--- config.mk ---
export PLATFORM = asap7
export DESIGN_NAME = if_batch_fetch
export DESIGN_NICKNAME = d
export VERILOG_FILES = /design/src/rtl/if_batch_fetch_pkg.sv /design/src/rtl/if_batch_fetch_static_predictor.sv /design/src/rtl/if_batch_fetch.sv
export SDC_FILE = /design/constraint.sdc
export NUM_CORES = 1
export LEC_CHECK = 0
export ABC_CLOCK_PERIOD_IN_PS = 460
export BUFFER_PORTS_ARGS = -buffer_cell BUFx2_ASAP7_75t_R
export CAP_MARGIN = 0
export CORE_ASPECT_RATIO = 1.25
export CORE_MARGIN = 1.5
export CORE_UTILIZATION = 34
export CORNER = BC
export CTS_BUF_LIST = BUFx8_ASAP7_75t_R
export DETAILED_ROUTE_END_ITERATION = 8
export MAX_ROUTING_LAYER = M5
export PLACE_DENSITY = 0.63
export SLEW_MARGIN = 15
export SYNTH_ARGS = -nofsm -noshare
export SYNTH_HDL_FRONTEND = slang
export SYNTH_SLANG_ARGS = --single-unit
--- constraint.sdc ---
# times in ps, capacitances in fF
create_clock -name clk -period 460 [get_ports clk]
set_input_delay 138 -clock clk [delete_from_list [all_inputs] [get_ports clk]]
set_output_delay 138 -clock clk [all_outputs]
set_load 5 [all_outputs]
--- src/rtl/if_batch_fetch_pkg.sv ---
// Shared definitions for the batch fetch unit.
// Holds the default address width, batch size, reset PC and PC step. It also holds the
// JAL/BRANCH opcodes, the fetch FSM state encodings and the J/B immediate decoders.
package if_batch_fetch_pkg;

  localparam int unsigned INST_ADDR_WIDTH = 32;
  localparam int unsigned IF_BATCH_SIZE   = 4;
  localparam logic [31:0] INST_INIT_PC    = 32'h0000_0000;
  localparam int unsigned INST_ADD_STEP   = 4;

  localparam logic [6:0] OPC_JAL    = 7'b1101111;
  localparam logic [6:0] OPC_BRANCH = 7'b1100011;

  // Fetch FSM encodings
  localparam logic [1:0] StReq  = 2'd0;
  localparam logic [1:0] StWait = 2'd1;
  localparam logic [1:0] StHold = 2'd2;

  function automatic logic [31:0] j_imm(input logic [31:0] inst);
    return {{12{inst[31]}}, inst[19:12], inst[20], inst[30:21], 1'b0};
  endfunction

  function automatic logic [31:0] b_imm(input logic [31:0] inst);
    return {{20{inst[31]}}, inst[7], inst[30:25], inst[11:8], 1'b0};
  endfunction

endpackage

--- src/rtl/if_batch_fetch_static_predictor.sv ---
// if_static_predictor: combinational static branch predictor for one fetch block.
// Predicts JAL and backward conditional branches as taken. The lowest taken lane inside the
// start mask wins.
//   blk_data_i  lane-packed block instructions
//   mask_i      start mask (lanes at/after the fetch PC)
//   blk_pc_i    block address
//   taken_o     one-hot predicted-taken lane (zero when nothing predicted)
//   mask_o      mask trimmed after the taken lane
//   target_o    lane PC + sign-extended J/B immediate of the taken lane
module if_static_predictor
  import if_batch_fetch_pkg::*;
#(
  parameter int unsigned XLEN  = INST_ADDR_WIDTH,
  parameter int unsigned BATCH = IF_BATCH_SIZE
) (
  input  logic [BATCH*32-1:0] blk_data_i,
  input  logic [BATCH-1:0]    mask_i,
  input  logic [XLEN-1:0]     blk_pc_i,
  output logic [BATCH-1:0]    taken_o,
  output logic [BATCH-1:0]    mask_o,
  output logic [XLEN-1:0]     target_o
);

  always_comb begin
    logic        found;
    logic [31:0] inst;
    logic [31:0] imm;
    logic        is_jal;
    logic        is_bwd;
    taken_o  = '0;
    mask_o   = mask_i;
    target_o = '0;
    found    = 1'b0;
    for (int i = 0; i < BATCH; i++) begin
      inst   = blk_data_i[i*32 +: 32];
      is_jal = (inst[6:0] == OPC_JAL);
      is_bwd = (inst[6:0] == OPC_BRANCH) && inst[31];
      imm    = is_jal ? j_imm(inst) : b_imm(inst);
      if (found) begin
        mask_o[i] = 1'b0;
      end else if (mask_i[i] && (is_jal || is_bwd)) begin
        found      = 1'b1;
        taken_o[i] = 1'b1;
        target_o   = blk_pc_i + XLEN'(INST_ADD_STEP * i) + XLEN'($signed(imm));
      end
    end
  end

endmodule

--- src/rtl/if_batch_fetch.sv ---
// if_batch_fetch: batch instruction fetch unit.
// Issues block-aligned requests with at most one outstanding. Holds one returned block in a
// single-entry output register and presents it with a lane-valid mask.
// Optional static prediction is enabled by defining IF_STATIC_PREDICT_EN.
//   clk, rst                synchronous active-high reset
//   redirect_valid/_pc      flush and restart fetch
//   imem_req_*              block request handshake
//   imem_resp_*             in-order block data, one per accepted request
//   out_*                   batch handshake to consumer (pc, inst, mask, pred_taken)
module if_batch_fetch
  import if_batch_fetch_pkg::*;
#(
  parameter int unsigned     XLEN      = INST_ADDR_WIDTH,
  parameter int unsigned     BATCH     = IF_BATCH_SIZE,
  parameter logic [XLEN-1:0] INST_INIT = XLEN'(INST_INIT_PC)
) (
  input  logic                clk,
  input  logic                rst,
  input  logic                redirect_valid,
  input  logic [XLEN-1:0]     redirect_pc,
  output logic                imem_req_valid,
  input  logic                imem_req_ready,
  output logic [XLEN-1:0]     imem_req_addr,
  input  logic                imem_resp_valid,
  input  logic [BATCH*32-1:0] imem_resp_data,
  output logic                out_valid,
  input  logic                out_ready,
  output logic [XLEN-1:0]     out_pc,
  output logic [BATCH*32-1:0] out_inst,
  output logic [BATCH-1:0]    out_mask,
  output logic [BATCH-1:0]    out_pred_taken
);

  localparam int unsigned     BlkBytes = INST_ADD_STEP * BATCH;
  localparam logic [XLEN-1:0] BlkMask  = ~XLEN'(BlkBytes - 1);
  localparam logic [XLEN-1:0] LaneMask = XLEN'(BATCH - 1);

  logic [1:0]          state_q, state_d;
  logic [XLEN-1:0]     pc_q, pc_d;
  logic                drop_q, drop_d;
  logic                out_valid_q, out_valid_d;
  logic [XLEN-1:0]     out_pc_q, out_pc_d;
  logic [BATCH*32-1:0] out_inst_q, out_inst_d;
  logic [BATCH-1:0]    out_mask_q, out_mask_d;
  logic [BATCH-1:0]    out_pred_q, out_pred_d;

  logic [XLEN-1:0]     blk_addr, lane_sel, pred_target;
  logic [BATCH-1:0]    start_mask, pred_mask, pred_taken;
  logic                req_fire, out_fire;

  assign blk_addr = pc_q & BlkMask;
  assign lane_sel = (pc_q >> 2) & LaneMask;

  always_comb begin
    start_mask = '0;
    for (int i = 0; i < BATCH; i++) begin
      start_mask[i] = (XLEN'(i) >= lane_sel);
    end
  end

`ifdef IF_STATIC_PREDICT_EN
  if_static_predictor #(
    .XLEN  (XLEN),
    .BATCH (BATCH)
  ) u_pred (
    .blk_data_i (imem_resp_data),
    .mask_i     (start_mask),
    .blk_pc_i   (blk_addr),
    .taken_o    (pred_taken),
    .mask_o     (pred_mask),
    .target_o   (pred_target)
  );
`else
  assign pred_taken  = '0;
  assign pred_mask   = start_mask;
  assign pred_target = '0;
`endif

  // Requests only go out when the response is guaranteed a free output slot, and never while
  // a stale response is still owed (keeps a single outstanding request).
  assign imem_req_valid = ~rst & (state_q == StReq) & ~drop_q & (~out_valid_q | out_ready);
  assign imem_req_addr  = blk_addr;
  assign req_fire       = imem_req_valid & imem_req_ready;
  assign out_fire       = out_valid_q & out_ready;

  always_comb begin
    state_d     = state_q;
    pc_d        = pc_q;
    drop_d      = drop_q;
    out_valid_d = out_valid_q;
    out_pc_d    = out_pc_q;
    out_inst_d  = out_inst_q;
    out_mask_d  = out_mask_q;
    out_pred_d  = out_pred_q;

    if (out_fire) out_valid_d = 1'b0;

    case (state_q)
      StReq: begin
        if (req_fire) state_d = StWait;
        // Stale response from before a redirect
        if (drop_q && imem_resp_valid) drop_d = 1'b0;
      end
      StWait: begin
        if (imem_resp_valid) begin
          out_valid_d = 1'b1;
          out_pc_d    = blk_addr;
          out_inst_d  = imem_resp_data;
          out_mask_d  = pred_mask;
          out_pred_d  = pred_taken;
          pc_d        = (|pred_taken) ? pred_target : blk_addr + XLEN'(BlkBytes);
          state_d     = out_ready ? StReq : StHold;
        end
      end
      StHold: begin
        if (out_fire) state_d = StReq;
      end
      default: state_d = StReq;
    endcase

    if (redirect_valid) begin
      pc_d        = redirect_pc & ~XLEN'(3);
      out_valid_d = 1'b0;
      out_mask_d  = '0;
      out_pred_d  = '0;
      // A response arriving this cycle is consumed here, so only still-owed ones need dropping.
      drop_d      = (drop_q & ~imem_resp_valid) | req_fire |
                    ((state_q == StWait) & ~imem_resp_valid);
      state_d     = StReq;
    end
  end

  always_ff @(posedge clk) begin
    if (rst) begin
      state_q     <= StReq;
      pc_q        <= INST_INIT;
      drop_q      <= 1'b0;
      out_valid_q <= 1'b0;
      out_pc_q    <= INST_INIT;
      out_inst_q  <= '0;
      out_mask_q  <= '0;
      out_pred_q  <= '0;
    end else begin
      state_q     <= state_d;
      pc_q        <= pc_d;
      drop_q      <= drop_d;
      out_valid_q <= out_valid_d;
      out_pc_q    <= out_pc_d;
      out_inst_q  <= out_inst_d;
      out_mask_q  <= out_mask_d;
      out_pred_q  <= out_pred_d;
    end
  end

  assign out_valid      = out_valid_q;
  assign out_pc         = out_pc_q;
  assign out_inst       = out_inst_q;
  assign out_mask       = out_mask_q;
  assign out_pred_taken = out_pred_q;

endmodule

==> metrics.md, run 1 <==
| Metric | Value |
|---|---|
| Outcome | `finished, final reports clean` |
| Yosys top cell area share | `between 40% and 50%` |
| First-pass GRT wire length | `between 5 and 6 mm` |
| Top FF cell, synth | `DFFHQNx1` |
| Net Switching | `~0.38 mW` |
| Max cap viols | `0` |
| Pre-Repair DR Iteration Count | `4` |
| Initial Utilization | `about 34%` |
| Critical path endpoint category | `primary output` |
| Max Clock Freq | `~2.7 GHz` |
| Post-synth ARST share | `0%` |
| Worst hold path class | `reg2reg` |
| CP max-delay cell | `AND5x1` |
| Clock share of power | `a little under two fifths` |
| #FFs+latches synth | `around 190` |
| Dpl ws | `between 80 and 90 ps` |
| Cell row count | `79` |
| Worst path max stage delay | `about 32 ps` |
| M4 wire len | `314 um` |
| Post-synth top cells | `INVx1 (197), DFFHQNx1 (194), OA211x2 (162)` |
| Tot GR Track Use | `a little over a tenth` |
| Avg Cell Area, Syn | `approximately 0.12 um^2` |
| Die W | `just over 20 um` |
| Vias | `9574` |
| CP Data Arrival Time | `roughly 230 ps` |
| Tightest Pin Transition | `179 ps` |
| Sequential area share after synthesis | `between 40% and 50%` |
| CTS clk-pin slew, worst paths | `~18 ps` |
| Final Slew Violations | `0` |
| Max IR drop VDD | `~0.0022 V` |
| Syn-to-layout area delta | `23.8%` |
| Uppermost routed layer | `M5` |
| Static leakage | `approximately 110 nW` |
| DR iter-0 viols | `about 250` |
| Most frequent cell after synthesis | `INVx1` |
| Sw Share | `28.9%` |
| DRC | `0` |
| Post-route ant nets | `0` |
| Hpwl dp | `approximately 2.5 mm` |
| IO Pins | `roughly 370` |
| Post-route setup TNS | `0 ps` |
| M3 WL | `between 1 and 1.5 mm` |
| Worst path most repeated cell | `BUFx2` |
| Die H | `~24 um` |
| Required @ worst endpoint | `roughly 320 ps` |
| GPL Wtd Cong | `between 0.6 and 0.7` |
| Critical path class | `in2out` |
| Root Buffer | `BUFx8` |
| H-tree Lvls | `4` |
| Hold_buf cts | `0` |
| Internal power | `approximately 0.94 mW` |
| Synth area leaders | `DFFHQNx1 (45%), OA211x2 (15%), OR2x2 (9.8%)` |
| Worst setup SP type | `primary input` |
| # fillers | `approximately 1900` |
| Routed WL | `3.42 mm` |
| Clk buf depth | `2` |
| Largest net degree at the start of global routing | `183` |
| Flop pwr share | `roughly half` |
| Overflow left after global routing | `0` |
| Full die area | `493 um^2` |
| Vias per cell | `around 6.6` |
| Dominant cell type by area after synthesis | `DFFHQNx1` |
| CTS Sinks | `194` |
| Total CTS buffers | `17` |
| P per Cell Area | `8540 nW/um^2` |
| CTS tree | `built` |
| Final worst path period need | `372 ps` |
| Max_slew headroom | `about 44%` |
| Synth Cell Area | `125 um^2` |
| Wire per inst | `roughly 2.4 um` |
| Final Cycle Share | `between 80% and 90%` |
| Combinational share of power | `12.3%` |
| Vias in the first global route | `slightly below 9000` |
| Share of cells above drive strength 1 | `between 50% and 60%` |
| Crit path cell chain | `BUFx2 > INVx2 > AND5x1 > BUFx2` |
| Warnings, synthesis | `1` |
| Post CTS Setup Buffer Count | `0` |
| Post-cts sizing count | `0` |
| R2r setup slk | `roughly 200 ps` |
| Core area | `365 um^2` |
| PnR worst setup slack | `87.9 ps` |
| Number of nets in the layout | `~1400` |
| Yosys cell types | `32` |
| Clock latency on the worst-skew pair | `approximately 52 ps` |
| RSZ-0062 raised after global routing | `no` |
| Port bufs | `353` |
| Critical Path Fanout Max | `9` |
| M2 Wirelength | `about 1.3 mm` |
| Cells after Synth | `1007` |
| Fin Clk Skew | `5.14 ps` |
| Final setup viols | `0` |
| Final hold vios | `0` |
| Antenna diode count | `0` |
[cell type report]
| class | instances | area [um^2] | area share (%) |
|---|---|---|---|
| flip-flops and latches | 194 | 56.6 | 36.5 |
| multi-input cells | 497 | 51.4 | 33.2 |
| repair buffers | 363 | 27.1 | 17.5 |
| inverters | 197 | 8.63 | 5.57 |
| well taps | 158 | 4.61 | 2.97 |
| clock buffers | 18 | 3.15 | 2.03 |
| clock inverters | 14 | 3.00 | 1.94 |
| tie cells | 12 | 0.525 | 0.339 |
[per-layer routing]
metal | vias up | track usage, %
M1 | 3771 | -
M2 | 4949 | 17.5
M3 | 617 | 14.7
M4 | 237 | 3.05
M5 | 0 | 5.11
M6 | 0 | -
M7 | - | -
[power by group through the flow]
| stage | clock [mW] | sequential (mW) | combinational [mW] |
|---|---|---|---|
| final | 0.485 | 0.675 | 0.163 |
| after detailed placement | 0 | 0.698 | 0.162 |
| after floorplan | 0 | 0.691 | 0.120 |
| after CTS | 0.494 | 0.676 | 0.163 |
| after global routing | 0.511 | 0.676 | 0.170 |
| after global placement | 0 | 0.698 | 0.162 |
[state kept, by name, summed over array words and instances (netlist names)]
signal / cells
pc_q: 30
out_mask: 4
state_q: 2
out_inst: 128
drop_q: 1
out_valid: 1
out_pc: 28
[placed cells by master, fill, tap and decap left out, drive strengths merged, types with 13 or more instances in the layout]
cell type | synthesis | layout
OA211 | 162 | 162
AO32 | 13 | 13
OR4 | 16 | 16
INV | 197 | 204
OR3 | 20 | 20
NAND2 | 44 | 44
BUF | 118 | 381
NOR2 | 14 | 14
OR2 | 142 | 142
AND2 | 13 | 13
DFFHQN | 194 | 194
[per-stage QoR]
stage	power [mW]	area [um^2]	util, %	hold slack, ps	cells
detailed placement	0.861	149	40.7	46.9	1420
floorplan	0.811	126	-	45.0	1018
finish	1.32	155	42.5	47.4	1453
global placement	0.860	149	40.7	46.9	1420
CTS	1.33	155	42.4	47.5	1452
global route	1.36	155	42.5	48.3	1453
[kinds of logic (layout without fill, tap and decap cells)]
kind of cell | count (synthesis) | in the layout | share of synthesized area (%)
other | 1 | 12 | 0.0349
XOR/XNOR | 7 | 7 | 0.931
AND/OR/NAND/NOR | 270 | 270 | 19.5
buffers and inverters | 315 | 592 | 13.9
AO/OA/AOI/OAI | 220 | 220 | 20.6
flip-flops | 194 | 194 | 45.2
[final timing paths]
path	depth (start not counted)	end	startpoint
worst max-delay path	4	imem_req_valid	rst
worst min-delay path	2	out_mask[3]	out_mask[3]
worst max register to register	6	pc_q[5]	state_q[1]
worst min register to register	2	out_mask[3]	out_mask[3]
[worst max-delay path: cells and delay by family]
kind | cells | cell delay [ps]
and+or+nand+nor | 1 | 32
buffers and inverters | 3 | 60
No activity file was read; power rests on OpenSTA's default activity.
==> run 2: changes to the inputs <==
--- a/config.mk
+++ b/config.mk
@@ -5,7 +5,7 @@
 export SDC_FILE = /design/constraint.sdc
 export NUM_CORES = 1
 export LEC_CHECK = 0
-export ABC_CLOCK_PERIOD_IN_PS = 460
+export ABC_CLOCK_PERIOD_IN_PS = 325
 export BUFFER_PORTS_ARGS = -buffer_cell BUFx2_ASAP7_75t_R
 export CAP_MARGIN = 0
 export CORE_ASPECT_RATIO = 1.25
@@ -15,7 +15,7 @@
 export CTS_BUF_LIST = BUFx8_ASAP7_75t_R
 export DETAILED_ROUTE_END_ITERATION = 8
 export MAX_ROUTING_LAYER = M5
-export PLACE_DENSITY = 0.63
+export PLACE_DENSITY = 0.66
 export SLEW_MARGIN = 15
 export SYNTH_ARGS = -nofsm -noshare
 export SYNTH_HDL_FRONTEND = slang
==> constraint.sdc (replaced) <==
# times in ps, capacitances in fF
create_clock -name clk -period 325 [get_ports clk]
set_input_delay 97.5 -clock clk [delete_from_list [all_inputs] [get_ports clk]]
set_output_delay 97.5 -clock clk [all_outputs]
set_load 5 [all_outputs]
==> metrics.md, run 2 (same netlist as run 1, synthesis figures left out) <==
| Metric | Value |
|---|---|
| Clock share of power | `a little under two fifths` |
| Critical path endpoint category | `primary output` |
| Core area | `365 um^2` |
| Max_slew headroom | `approximately 65%` |
| R2r setup slk | `between 90 and 100 ps` |
| Hold_buf cts | `0` |
| Syn-to-layout area delta | `24.0%` |
| Die H | `about 24 um` |
| # fillers | `1832` |
| Vias per cell | `6.54` |
| Max Clock Freq | `~3.6 GHz` |
| Power, Total | `between 1.5 and 2 mW` |
| Post-route setup TNS | `0 ps` |
| CP Data Arrival Time | `roughly 180 ps` |
| Final Slew Violations | `0` |
| Required @ worst endpoint | `between 200 and 250 ps` |
| Net Switching | `approximately 0.55 mW` |
| Worst path max stage delay | `roughly 32 ps` |
| Clock latency on the worst-skew pair | `between 50 and 60 ps` |
| Cell count after placement | `between 1000 and 1500` |
| Largest register FFs | `between 100 and 150` |
| IO Pins | `between 300 and 400` |
| Post-cts sizing count | `0` |
| Antenna diode count | `0` |
| Post CTS Setup Buffer Count | `0` |
| Full die area | `493 um^2` |
| Critical path class | `in2out` |
| Clk buf depth | `2` |
| Pre-Repair DR Iteration Count | `2` |
| Die W | `between 20 and 25 um` |
| Number of nets in the layout | `between 1000 and 1500` |
| Max IR drop VDD | `between 0.003 and 0.004 V` |
| Largest net degree at the start of global routing | `~180` |
| Worst path most repeated cell | `BUFx2` |
| Internal power | `1.33 mW` |
| Initial Utilization | `between 30 and 40%` |
| Cell row count | `79` |
| CTS tree | `built` |
| Static leakage | `approximately 110 nW` |
| Root Buffer | `BUFx8` |
| Critical R2R Launch | `pc_q[4]` |
| Worst hold path class | `reg2reg` |
| Total CTS buffers | `17` |
| Final Cycle Share | `85.9%` |
| Final hold vios | `0` |
| H-tree Lvls | `4` |
| Tightest Pin Transition | `about 110 ps` |
| CTS clk-pin slew, worst paths | `16 ps` |
| First-pass GRT wire length | `4.96 mm` |
| Fin util | `a little over two fifths` |
| Worst Setup EP | `imem_req_valid` |
| Tot GR Track Use | `about a tenth` |
| RSZ-0062 raised after global routing | `no` |
| Flop pwr share | `50.8%` |
| CP max-delay cell | `AND5x1` |
| Port bufs | `~350` |
| Final setup viols | `0` |
| Fin Clk Skew | `~4.8 ps` |
| Reg2reg path depth | `5` |
| Worst setup SP type | `primary input` |
| DR iter-0 viols | `roughly 240` |
| Most frequent cells in the layout | `BUFx2 (353), INVx1 (196), DFFHQNx1 (194)` |
| Vias in the first global route | `8890` |
| P per Cell Area | `between 10000 and 15000 nW/um^2` |
| Final worst path period need | `279 ps` |
| Share of cells above drive strength 1 | `~57%` |
| Routed WL | `3.37 mm` |
| Hpwl dp | `~2.5 mm` |
| Outcome | `finished, final reports clean` |
| GPL Wtd Cong | `0.617` |
| Post-route ant nets | `0` |
| Max cap viols | `0` |
| Setup crit start | `out_ready` |
| Overflow left after global routing | `0` |
| Crit path cell chain | `BUFx2 > OR2x2 > AND5x1 > BUFx2` |
| Critical Path Fanout Max | `2` |
| CTS Sinks | `between 150 and 200` |
| Final cell count without fillers | `1456` |
| Wire per inst | `around 2.3 um` |
| Combinational share of power | `12.3%` |
| Vias | `around 9500` |
| Commonest non-fill, non-tap cell in the layout | `BUFx2` |
| DRC | `0` |
| FF-to-FF End | `pc_q[13]` |
| Sw Share | `~29%` |
run 2: changes by cell type in the layout (fill, tap and decap cells not counted):
cell,change
CKINVDCx5p33,-1
BUFx8,-1
CKINVDCx11,+1
INVx8,+2
CKINVDCx6p67,-1
BUFx6f,+2
BUFx3,+1
CKINVDCx8,-1
CKINVDCx10,+1
run 2: routing by layer:
metal | share of wire [%] | wire length, um | global-route usage, %
M7 | 0 | 0 | -
M6 | 0 | 0 | -
M5 | 10 | 350 | 5.20
M4 | 10 | 340 | 3.21
M3 | 41 | 1390 | 14.2
M2 | 38 | 1280 | 17.2
run 2: layout make-up:
cell class | instances | area, um^2 | share of cell area [%]
Inverter | 197 | 8.63 | 5.56
Tap cell | 158 | 4.61 | 2.97
Timing Repair Buffer | 366 | 27.5 | 17.7
Multi-Input combinational cell | 497 | 51.4 | 33.1
Sequential cell | 194 | 56.6 | 36.4
Clock buffer | 17 | 2.97 | 1.92
Tie cell | 12 | 0.525 | 0.338
Clock inverter | 15 | 3.03 | 1.95
run 2: worst min path at each step:
stage	startpoint	endpoint	slack (ps)	depth (start not counted)
2_1_floorplan	pc_q[2]	pc_q[2]	45	2
3_3_place_gp	pc_q[2]	pc_q[2]	46	2
3_5_place_dp	out_mask[3]	out_mask[3]	47	2
4_1_cts	out_mask[3]	out_mask[3]	47	2
5_1_grt	out_mask[3]	out_mask[3]	48	2
6_report	pc_q[2]	pc_q[2]	47	2
run 2: through the flow:
step                      worst slack, ps  area, um^2  hold WS (ps)
after global placement               47.7         149          46.2
after detailed placement             47.0         149          46.6
after global routing                 44.8         155          48.2
final                                45.9         155          47.2
after CTS                            47.0         155          47.3
after floorplan                      48.9         126          45.0
run 2: worst max-delay path, delay by kind of cell:
kind	cells	cell delay [ps]
buffers and inverters	2	34
and+or+nand+nor	2	47
run 2: power groups by stage:
stage	clock network, mW	logic (mW)	registers (mW)
after floorplan	0	0.170	0.978
after detailed placement	0	0.231	0.988
after global placement	0	0.230	0.988
after CTS	0.707	0.232	0.956
final	0.694	0.231	0.955
after global routing	0.734	0.242	0.956
==> run 3: changes to the inputs <==
--- a/config.mk
+++ b/config.mk
@@ -9,7 +9,7 @@
 export BUFFER_PORTS_ARGS = -buffer_cell BUFx2_ASAP7_75t_R
 export CAP_MARGIN = 0
 export CORE_ASPECT_RATIO = 1.25
-export CORE_MARGIN = 1.5
+export CORE_MARGIN = 1
 export CORE_UTILIZATION = 34
 export CORNER = BC
 export CTS_BUF_LIST = BUFx8_ASAP7_75t_R
==> metrics.md, run 3 (same netlist as run 1, synthesis figures left out) <==
| Metric | Value |
|---|---|
| Routed WL | `3.22 mm` |
| Dpl ws | `47.7 ps` |
| Buf/Inv on CP | `2` |
| CP max-delay cell | `AND5x1` |
| Fin Clk Skew | `approximately 4.8 ps` |
| Crit path cell chain | `BUFx2 > OR2x2 > AND5x1 > BUFx2` |
| Vias in the first global route | `roughly 9000` |
| CP Data Arrival Time | `~180 ps` |
| Final hold vios | `0` |
| M3 WL | `between 1 and 1.5 mm` |
| Vias | `9666` |
| Critical Path Fanout Max | `2` |
| Final Slew Violations | `0` |
| CP top delay family | `simple AND/OR/NAND/NOR gates` |
| R2r setup slk | `91 ps` |
| Final cell count without fillers | `between 1000 and 1500` |
| Max cap viols | `0` |
| Final setup viols | `0` |
| H-tree Lvls | `4` |
| Most frequent cells in the layout | `BUFx2 (353), INVx1 (196), DFFHQNx1 (194)` |
| CTS clk-pin slew, worst paths | `15 ps` |
| CTS tree | `built` |
| Static leakage | `around 110 nW` |
| Die W | `between 15 and 20 um` |
| Cell row count | `79` |
| Cell count after placement | `about 1400` |
| Tightest Pin Transition | `roughly 180 ps` |
| Clk buf depth | `2` |
| Antenna diode count | `0` |
| Post CTS Setup Buffer Count | `0` |
| Core area | `365 um^2` |
| First-pass GRT wire length | `slightly below 5 mm` |
| Final worst path period need | `roughly 280 ps` |
| M4 wire len | `302 um` |
| Port bufs | `353` |
| Worst path max stage delay | `roughly 31 ps` |
| Max_slew headroom | `43.1%` |
| Hpwl dp | `2.36 mm` |
| Syn-to-layout area delta | `23.7%` |
| Wire per inst | `about 2.2 um` |
| Tot GR Track Use | `between 10 and 15%` |
| Worst path most repeated cell | `BUFx2` |
| Initial Utilization | `34.3%` |
| Outcome | `finished, final reports clean` |
| Share of cells above drive strength 1 | `~57%` |
| Clock latency on the worst-skew pair | `~52 ps` |
| CTS Sinks | `194` |
| Worst hold path class | `reg2reg` |
| Post-route setup TNS | `0 ps` |
| IO Pins | `between 300 and 400` |
| Full die area | `around 450 um^2` |
| Final Cycle Share | `between 80% and 90%` |
| Critical path class | `in2out` |
| Critical path endpoint category | `primary output` |
| Worst setup SP type | `primary input` |
| Required @ worst endpoint | `228 ps` |
| DR iter-0 viols | `219` |
| DRC | `0` |
| Largest net degree at the start of global routing | `93` |
| Largest register FFs | `around 130` |
| RSZ-0062 raised after global routing | `no` |
| Die H | `approximately 23 um` |
| GPL Wtd Cong | `0.600` |
| PnR worst setup slack | `47.5 ps` |
| M2 Wirelength | `around 1.2 mm` |
| Max Clock Freq | `between 3 and 4 GHz` |
| Max IR drop VDD | `0.00386 V` |
| Root Buffer | `BUFx8` |
| Total CTS buffers | `17` |
| Number of nets in the layout | `between 1000 and 1500` |
| Commonest non-fill, non-tap cell in the layout | `BUFx2` |
| Post-cts sizing count | `0` |
| Pre-Repair DR Iteration Count | `4` |
| Vias per cell | `6.63` |
| Hold_buf cts | `0` |
| Overflow left after global routing | `0` |
| Post-route ant nets | `0` |
| P per Cell Area | `around 12000 nW/um^2` |
## run 3: worst paths after layout
check	startpoint	end	cells past startpoint
setup / recovery	out_ready	imem_req_valid	4
hold / removal	pc_q[2]	pc_q[2]	2
setup reg to reg	pc_q[4]	pc_q[13]	5
hold reg to reg	pc_q[2]	pc_q[2]	2
## run 3: through the flow
stage / total power [mW] / utilization (%) / instance area [um^2] / hold slack [ps]
floorplan: 1.15 / - / 126 / 45.0
detailed placement: 1.22 / 40.8 / 149 / 47.0
global placement: 1.22 / 40.8 / 149 / 46.2
global route: 1.90 / 42.4 / 155 / 49.3
CTS: 1.87 / 42.4 / 155 / 47.4
finish: 1.86 / 42.4 / 155 / 47.6
## run 3: worst register-to-register path, stage by stage, from the launching register on
cell and delay [ps]:
DFFHQNx1 52, OR4x2 44, OR5x1 61, OR3x2 39, XNOR2x1 16, OA211x2 22
## run 3: per-layer routing
layer  GRT usage, %  part of all wire, %  vias up
M3             15.9                   44      610
M4             3.20                  9.4      239
M1                -                    -     3780
M2             18.0                   38     5037
M5             5.12                  9.0        0
M6                -                    0        0
M7                -                    0        -
## run 3: where the power goes
part           total [mW]  switching, mW  internal [mW]
clock network       0.670          0.391          0.279
registers           0.956         0.0223          0.933
logic               0.230          0.123          0.107
## run 3: layout make-up
| type | instances | area (um^2) |
|---|---|---|
| multi-input combinational | 497 | 51.4 |
| sequential | 194 | 56.6 |
| clock inverter | 15 | 2.84 |
| inverter | 197 | 8.63 |
| tap | 158 | 4.61 |
| fill | 1851 | 210 |
| tie | 12 | 0.525 |
| clock buffer | 17 | 2.97 |
| timing repair buffer | 368 | 27.3 |
